==> config.mk <==
export PLATFORM = asap7
export DESIGN_NAME = fp_mult_pipe_flat
export DESIGN_NICKNAME = d
export VERILOG_FILES = /design/src/rtl/fp_pkg.sv /design/src/rtl/fp_mult_pipe_if.sv /design/src/rtl/fp_round_pack.sv /design/src/rtl/fp_mult_pipe.sv /design/src/flat_wrapper.sv
export SDC_FILE = /design/constraint.sdc
export NUM_CORES = 2
export LEC_CHECK = 0
export ABC_AREA = 0
export BUFFER_PORTS_ARGS = -buffer_cell BUFx2_ASAP7_75t_R
export CORE_UTILIZATION = 45
export CORNER = WC
export DETAILED_ROUTE_END_ITERATION = 10
export PLACE_DENSITY = 0.63
export REMOVE_ABC_BUFFERS = 1
export SYNTH_ARGS = -nofsm -noshare
export SYNTH_HDL_FRONTEND = slang
export SYNTH_SLANG_ARGS = --single-unit
==> constraint.sdc <==
# times in ps, capacitances in fF
create_clock -name clk -period 1880 [get_ports clk]
set_input_delay 376 -clock clk [delete_from_list [all_inputs] [get_ports clk]]
set_output_delay 376 -clock clk [all_outputs]
set_load 0.5 [all_outputs]
==> src/rtl/fp_pkg.sv <==
// Shared floating-point definitions: default field widths, operand classes,
// exponent bias and the canonical quiet-NaN pattern.
package fp_pkg;

    localparam int EXP_W_DEF = 8;
    localparam int MAN_W_DEF = 23;
    localparam int FP_MAX_W  = 128;

    typedef enum logic [1:0] {ZERO, NORM, INF, NAN} fp_class_t;

    function automatic int fp_bias(input int exp_w);
        return (1 << (exp_w - 1)) - 1;
    endfunction

    // Wide result; callers cast down to their own word width.
    function automatic logic [FP_MAX_W-1:0] canon_nan(input int exp_w, input int man_w);
        logic [FP_MAX_W-1:0] one;
        one = FP_MAX_W'(1);
        return (((one << exp_w) - one) << man_w) | (one << (man_w - 1));
    endfunction

endpackage

==> src/rtl/fp_mult_pipe_if.sv <==
// Operand/result handshake bundle for the pipelined FP multiplier.
interface fp_mult_pipe_if
    import fp_pkg::*;
#(
    parameter int EXP_W = EXP_W_DEF,
    parameter int MAN_W = MAN_W_DEF
);
    localparam int W = 1 + EXP_W + MAN_W;

    logic         in_valid;
    logic         in_ready;
    logic [W-1:0] a;
    logic [W-1:0] b;
    logic         out_valid;
    logic         out_ready;
    logic [W-1:0] out;
    logic         flag_invalid;
    logic         flag_overflow;
    logic         flag_underflow;
    logic         flag_inexact;

    modport master (
        output in_valid, a, b, out_ready,
        input  in_ready, out_valid, out,
        input  flag_invalid, flag_overflow, flag_underflow, flag_inexact
    );

    modport slave (
        input  in_valid, a, b, out_ready,
        output in_ready, out_valid, out,
        output flag_invalid, flag_overflow, flag_underflow, flag_inexact
    );

endinterface

==> src/rtl/fp_round_pack.sv <==
// Combinational normalise, round-to-nearest-even, range check and pack for
// a raw mantissa product plus biased exponent sum.
module fp_round_pack
    import fp_pkg::*;
#(
    parameter int EXP_W = EXP_W_DEF,
    parameter int MAN_W = MAN_W_DEF
) (
    input  logic                          sign,
    input  logic                          special,
    input  logic                          invalid,
    input  logic [EXP_W+MAN_W:0]          special_val,
    input  logic [2*(MAN_W+1)-1:0]        prod,
    input  logic signed [EXP_W+1:0]       exp_sum,
    output logic [EXP_W+MAN_W:0]          res,
    output logic                          flag_invalid,
    output logic                          flag_overflow,
    output logic                          flag_underflow,
    output logic                          flag_inexact
);
    localparam int P  = 2 * (MAN_W + 1);
    localparam int E2 = EXP_W + 2;
    localparam logic signed [E2-1:0] EXP_MAX = E2'((1 << EXP_W) - 1);

    logic                 msb;
    logic [MAN_W-1:0]     frac;
    logic                 guard;
    logic                 sticky;
    logic                 round_up;
    logic [MAN_W:0]       frac_r;
    logic signed [E2-1:0] exp_adj;
    logic signed [E2-1:0] exp_fin;

    always_comb begin
        msb = prod[P-1];
        // Without the top bit set the field windows sit one position lower,
        // equivalent to shifting the product left by one.
        if (msb) begin
            frac   = prod[P-2 -: MAN_W];
            guard  = prod[P-2-MAN_W];
            sticky = |prod[P-3-MAN_W:0];
        end else begin
            frac   = prod[P-3 -: MAN_W];
            guard  = prod[P-3-MAN_W];
            sticky = |prod[P-4-MAN_W:0];
        end

        round_up = guard & (sticky | frac[0]);
        frac_r   = {1'b0, frac} + {{MAN_W{1'b0}}, round_up};
        exp_adj  = exp_sum + $signed({{(E2-1){1'b0}}, msb});
        exp_fin  = exp_adj + $signed({{(E2-1){1'b0}}, frac_r[MAN_W]});

        res            = {sign, exp_fin[EXP_W-1:0], frac_r[MAN_W-1:0]};
        flag_invalid   = 1'b0;
        flag_overflow  = 1'b0;
        flag_underflow = 1'b0;
        flag_inexact   = guard | sticky;

        if (special) begin
            res          = special_val;
            flag_invalid = invalid;
            flag_inexact = 1'b0;
        end else if (exp_fin >= EXP_MAX) begin
            res           = {sign, {EXP_W{1'b1}}, {MAN_W{1'b0}}};
            flag_overflow = 1'b1;
            flag_inexact  = 1'b1;
        end else if (exp_fin[E2-1] || (exp_fin == '0)) begin
            res            = {sign, {(EXP_W+MAN_W){1'b0}}};
            flag_underflow = 1'b1;
            flag_inexact   = 1'b1;
        end
    end

endmodule

==> src/rtl/fp_mult_pipe.sv <==
// Three-stage pipelined floating-point multiplier: classify, multiply,
// round/pack, with one global stall enable driven by the output handshake.
module fp_mult_pipe
    import fp_pkg::*;
#(
    parameter int EXP_W = EXP_W_DEF,
    parameter int MAN_W = MAN_W_DEF
) (
    input  logic          clk,
    input  logic          rst_n,
    fp_mult_pipe_if.slave bus
);
    localparam int W  = 1 + EXP_W + MAN_W;
    localparam int M1 = MAN_W + 1;
    localparam int P  = 2 * M1;
    localparam int E2 = EXP_W + 2;
    localparam logic signed [E2-1:0] BIAS    = E2'(fp_bias(EXP_W));
    localparam logic [W-1:0]         NAN_VAL = W'(canon_nan(EXP_W, MAN_W));

    function automatic fp_class_t classify(input logic [EXP_W-1:0] e, input logic [MAN_W-1:0] f);
        if (e == '0) return ZERO;
        if (e == '1) return (f == '0) ? INF : NAN;
        return NORM;
    endfunction

    logic en;

    // Stage 1 registers
    logic             s1_valid_reg;
    logic             s1_sign_reg;
    fp_class_t        s1_cls_a_reg;
    fp_class_t        s1_cls_b_reg;
    logic [EXP_W-1:0] s1_exp_a_reg;
    logic [EXP_W-1:0] s1_exp_b_reg;
    logic [M1-1:0]    s1_man_a_reg;
    logic [M1-1:0]    s1_man_b_reg;

    // Stage 2 registers
    logic                 s2_valid_reg;
    logic                 s2_sign_reg;
    logic                 s2_special_reg;
    logic                 s2_invalid_reg;
    logic [W-1:0]         s2_special_val_reg;
    logic [P-1:0]         s2_prod_reg;
    logic signed [E2-1:0] s2_exp_reg;

    // Stage 3 (output) registers
    logic         out_valid_reg;
    logic [W-1:0] out_reg;
    logic         flag_invalid_reg;
    logic         flag_overflow_reg;
    logic         flag_underflow_reg;
    logic         flag_inexact_reg;

    logic         any_nan;
    logic         any_inf;
    logic         any_zero;
    logic [W-1:0] special_val;

    logic [W-1:0] rp_res;
    logic         rp_invalid;
    logic         rp_overflow;
    logic         rp_underflow;
    logic         rp_inexact;

    assign en           = !out_valid_reg || bus.out_ready;
    assign bus.in_ready = en;

    always_ff @(posedge clk) begin
        if (!rst_n) begin
            s1_valid_reg <= 1'b0;
        end else if (en) begin
            s1_valid_reg <= bus.in_valid;
            s1_sign_reg  <= bus.a[W-1] ^ bus.b[W-1];
            s1_cls_a_reg <= classify(bus.a[W-2 -: EXP_W], bus.a[MAN_W-1:0]);
            s1_cls_b_reg <= classify(bus.b[W-2 -: EXP_W], bus.b[MAN_W-1:0]);
            s1_exp_a_reg <= bus.a[W-2 -: EXP_W];
            s1_exp_b_reg <= bus.b[W-2 -: EXP_W];
            s1_man_a_reg <= {1'b1, bus.a[MAN_W-1:0]};
            s1_man_b_reg <= {1'b1, bus.b[MAN_W-1:0]};
        end
    end

    // NaN outranks inf, which outranks zero; inf x zero is itself invalid.
    always_comb begin
        any_nan  = (s1_cls_a_reg == NAN) || (s1_cls_b_reg == NAN) ||
                   ((s1_cls_a_reg == INF) && (s1_cls_b_reg == ZERO)) ||
                   ((s1_cls_a_reg == ZERO) && (s1_cls_b_reg == INF));
        any_inf  = (s1_cls_a_reg == INF) || (s1_cls_b_reg == INF);
        any_zero = (s1_cls_a_reg == ZERO) || (s1_cls_b_reg == ZERO);
        if (any_nan) begin
            special_val = NAN_VAL;
        end else if (any_inf) begin
            special_val = {s1_sign_reg, {EXP_W{1'b1}}, {MAN_W{1'b0}}};
        end else begin
            special_val = {s1_sign_reg, {(W-1){1'b0}}};
        end
    end

    always_ff @(posedge clk) begin
        if (!rst_n) begin
            s2_valid_reg <= 1'b0;
        end else if (en) begin
            s2_valid_reg       <= s1_valid_reg;
            s2_sign_reg        <= s1_sign_reg;
            s2_special_reg     <= any_nan || any_inf || any_zero;
            s2_invalid_reg     <= any_nan;
            s2_special_val_reg <= special_val;
            s2_prod_reg        <= P'(s1_man_a_reg) * P'(s1_man_b_reg);
            s2_exp_reg         <= $signed({2'b00, s1_exp_a_reg}) + $signed({2'b00, s1_exp_b_reg}) - BIAS;
        end
    end

    fp_round_pack #(
        .EXP_W (EXP_W),
        .MAN_W (MAN_W)
    ) u_round_pack (
        .sign           (s2_sign_reg),
        .special        (s2_special_reg),
        .invalid        (s2_invalid_reg),
        .special_val    (s2_special_val_reg),
        .prod           (s2_prod_reg),
        .exp_sum        (s2_exp_reg),
        .res            (rp_res),
        .flag_invalid   (rp_invalid),
        .flag_overflow  (rp_overflow),
        .flag_underflow (rp_underflow),
        .flag_inexact   (rp_inexact)
    );

    always_ff @(posedge clk) begin
        if (!rst_n) begin
            out_valid_reg      <= 1'b0;
            out_reg            <= '0;
            flag_invalid_reg   <= 1'b0;
            flag_overflow_reg  <= 1'b0;
            flag_underflow_reg <= 1'b0;
            flag_inexact_reg   <= 1'b0;
        end else if (en) begin
            out_valid_reg      <= s2_valid_reg;
            out_reg            <= rp_res;
            flag_invalid_reg   <= rp_invalid;
            flag_overflow_reg  <= rp_overflow;
            flag_underflow_reg <= rp_underflow;
            flag_inexact_reg   <= rp_inexact;
        end
    end

    assign bus.out_valid      = out_valid_reg;
    assign bus.out            = out_reg;
    assign bus.flag_invalid   = flag_invalid_reg;
    assign bus.flag_overflow  = flag_overflow_reg;
    assign bus.flag_underflow = flag_underflow_reg;
    assign bus.flag_inexact   = flag_inexact_reg;

endmodule

==> src/flat_wrapper.sv <==
// flat-port wrapper written by rule: the top's interface ports become plain ports
module fp_mult_pipe_flat import fp_pkg::*;
#(
    parameter int EXP_W = EXP_W_DEF,
    parameter int MAN_W = MAN_W_DEF
)
  (clk, rst_n, bus_in_valid, bus_a, bus_b, bus_out_ready, bus_in_ready, bus_out_valid, bus_out, bus_flag_invalid, bus_flag_overflow, bus_flag_underflow, bus_flag_inexact);
  fp_mult_pipe_if #(.EXP_W(EXP_W), .MAN_W(MAN_W)) bus_i ();
  input  logic clk;
  input  logic rst_n;
  input wire logic [$bits(bus_i.in_valid)-1:0] bus_in_valid;
  input wire logic [$bits(bus_i.a)-1:0] bus_a;
  input wire logic [$bits(bus_i.b)-1:0] bus_b;
  input wire logic [$bits(bus_i.out_ready)-1:0] bus_out_ready;
  output wire logic [$bits(bus_i.in_ready)-1:0] bus_in_ready;
  output wire logic [$bits(bus_i.out_valid)-1:0] bus_out_valid;
  output wire logic [$bits(bus_i.out)-1:0] bus_out;
  output wire logic [$bits(bus_i.flag_invalid)-1:0] bus_flag_invalid;
  output wire logic [$bits(bus_i.flag_overflow)-1:0] bus_flag_overflow;
  output wire logic [$bits(bus_i.flag_underflow)-1:0] bus_flag_underflow;
  output wire logic [$bits(bus_i.flag_inexact)-1:0] bus_flag_inexact;
  assign bus_i.in_valid = bus_in_valid;
  assign bus_i.a = bus_a;
  assign bus_i.b = bus_b;
  assign bus_i.out_ready = bus_out_ready;
  assign bus_in_ready = bus_i.in_ready;
  assign bus_out_valid = bus_i.out_valid;
  assign bus_out = bus_i.out;
  assign bus_flag_invalid = bus_i.flag_invalid;
  assign bus_flag_overflow = bus_i.flag_overflow;
  assign bus_flag_underflow = bus_i.flag_underflow;
  assign bus_flag_inexact = bus_i.flag_inexact;
  fp_mult_pipe #(.EXP_W(EXP_W), .MAN_W(MAN_W)) u_core (.clk(clk), .rst_n(rst_n), .bus(bus_i));
endmodule
==> results.toml <==
[place]
hpwl_um = 6539
gp_congestion = 0.5975
portBuffers = 105

[critical_path]
worstPathMaxFanout = 27
timing.critical_path.slowest_stage_cell = "FAx1"
crit_buf_inv = 4
cp_top_family = "adder cells"
cp_slowest_stage_delay_ps = 217
end_kind = "flip-flop"
crit_type = "reg2reg"
required_ps = 1980
worstSetupStartpointType = "flip-flop"
cpMostUsedCell = "FAx1"
cp.arrival_ps = 1715

[clocking]
tritoncts = "built"
cts_sinks = 170
cts_setup_buffers = 0
htreeDepth = 4
cts_buffer_depth = 2
holdBufCountCts = 0
cts_buffers = 17
clk_pin_slew_ps = 23
cts-root-buf = "BUFx8"
ctsResizeCount = 0
clk_latency_ps = 128

[timing]
fin_tns_setup_ps = 0
grt_setup_unrepaired = "false"
finalCritPeriodShare_pct = 85.87
clock_skew_ps = 19.71
setup_viol = 0
relSlewSlack_pct = 8.932
min_period_ps = 1614
max_freq_mhz = 619.4
maxSlewViolCount = 0
tightest_slew_ps = 291.4
finalHoldViolCount = 0

[min_path]
hold_path_class = "reg2reg"

[route]
vias_per_cell = 6.843
dr_wl_m3_um = 3875
m4_length_um = 882
routed_wl_um = 7884
routedLengthm2_um = 3060
drt_pass1_iterations = 6
drc_errors = 0
via_count = 24960
top_layer = "M5"
drtAntennaViolNets = 0
avgRoutedWirePerCell_um = 2.162
dr.first_iter.drc_count = 647

[layout]
largest_register_ffs = 48
drive_gt1_share_pct = 25.14
areaGrowthSynthToFinish_pct = 3.891
nFillCells = 4417
diodes = 0
nets = 3915

[logic_synthesis]
async_flop_share_pct = 0
netlist_instances = 3392
yosysUniqueCellTypes = 46
ys.warnings.count = 1
yosys.area.top_type_share_pct = 25.91
synth-seq-cells = 170
synth_comb_area_leader = "adder cells"
syn_avg_cell_area_um2 = 0.1112
synth-seq-area-share_pct = 13.14
yosys.area.top_type = "FAx1"
synth.area.top_cells = "FAx1 (26%), DFFHQNx1 (13%), NOR2x1 (13%), INVx1 (9.9%), XNOR2x2 (6.1%)"
synth_compound_area_share_pct = 10.38
synthTopCellsByCount = "INVx1 (858), NOR2x1 (553), FAx1 (479)"
synth_most_common_cell = "INVx1"
synth_xor_area_share_pct = 10.18
synthAdderAreaFrac_pct = 27.37
yosys.area_share.simple_pct = 25.06
ys.flop_type = "DFFHQNx1"
synthesis.area_um2 = 377.3

[floorplan]
fp.dieW_um = 30.96
row_count = 106
core_area_um2 = 826.8
die_y_um = 30.96
start_util_pct = 45.63
ios = 106
die_area_um2 = 958.2

[global_route]
track_usage_pct = 10.27
grt_pass1_vias = 23690
grt_max_degree = 72
grt-ovfl-total = 0
grt_pass1_wl_um = 12630

[run]
drv_cap = 0

[status]
outcome = "complete, no violations"
[worst paths after layout]
path / startpoint / to / slack (ps) / cells after the start
max: u_core.s1_man_b_reg[2] / u_core.s2_prod_reg[46] / 266 / 26
min: u_core.s2_prod_reg[7] / u_core.s2_prod_reg[7] / 76 / 1
max reg2reg: u_core.s1_man_b_reg[2] / u_core.s2_prod_reg[46] / 266 / 26
min reg2reg: u_core.s2_prod_reg[7] / u_core.s2_prod_reg[7] / 76 / 1
[logic make-up (layout without fill, tap and decap cells)]
family	after synthesis	after routing
and+or+nand+nor	1050	1050
DFF	170	170
adders and majority gates	521	521
buffers and inverters	1054	1043
AOI/OAI and AO/OA	358	358
xor gates and xnor gates	239	239
[final cells by class]
class,instances,area [um2],share of cell area [%]
Tap cell,266,7.757,1.979
Clock inverter,14,3.907,0.9968
Timing Repair Buffer,152,11.33,2.890
Sequential cell,170,50.18,12.80
Clock buffer,18,5.745,1.466
Inverter,859,37.62,9.596
Multi-Input combinational cell,2168,275.4,70.27
[placed cells by master, fill, tap and decap left out, types with 4 or more instances in the layout]
| cell | synthesis | layout |
|---|---|---|
| DFFHQNx1 | 170 | 128 |
| OA211x2 | 16 | 16 |
| OA22x2 | 9 | 9 |
| OR4x1 | 28 | 28 |
| FAx1 | 479 | 479 |
| OA21x2 | 96 | 96 |
| AND3x1 | 66 | 66 |
| OR5x1 | 10 | 10 |
| CKINVDCx6p67 | 0 | 4 |
| AO221x1 | 5 | 5 |
| AOI21x1 | 22 | 22 |
| BUFx16f | 0 | 16 |
| AO31x2 | 4 | 4 |
| AND2x2 | 89 | 89 |
| BUFx2 | 188 | 145 |
| AND4x1 | 13 | 13 |
| OAI22x1 | 25 | 25 |
| OR3x1 | 62 | 62 |
| MAJx2 | 42 | 42 |
| XNOR2x2 | 144 | 144 |
| OR2x2 | 118 | 118 |
| NAND2x1 | 85 | 85 |
| AO21x1 | 135 | 135 |
| OAI21x1 | 30 | 30 |
| NOR3x1 | 8 | 8 |
| NOR2x1 | 553 | 553 |
| INVx1 | 858 | 857 |
| DFFHQNx2 | 0 | 42 |
| XOR2x2 | 89 | 89 |
| OA31x2 | 4 | 4 |
| AND5x1 | 7 | 7 |
| NAND3x1 | 7 | 7 |
| XNOR2x1 | 5 | 5 |
[metal layers]
layer | vias up | GRT usage (%)
M6 | 0 | 0
M5 | 0 | 0.9600
M1 | 8897 | -
M7 | - | 0
M2 | 14520 | 25.78
M4 | 68 | 2.787
M3 | 1471 | 20.50
[stage by stage]
step                setup WS (ps)  instances  cell area [um2]  hold slack [ps]  util, %
floorplan                   326.0       3197            362.6            72.39        -
global placement            292.1       3615            382.3            75.15    46.24
detailed placement          287.3       3615            382.3            75.97    46.24
CTS                         291.8       3647            392.0            76.75    47.41
global route                221.7       3647            392.0            78.08    47.41
finish                      265.6       3647            392.0            76.13    47.41
Power is not shown: default switching activity piles up to over one toggle a cycle in this logic, so the estimate is an artifact.
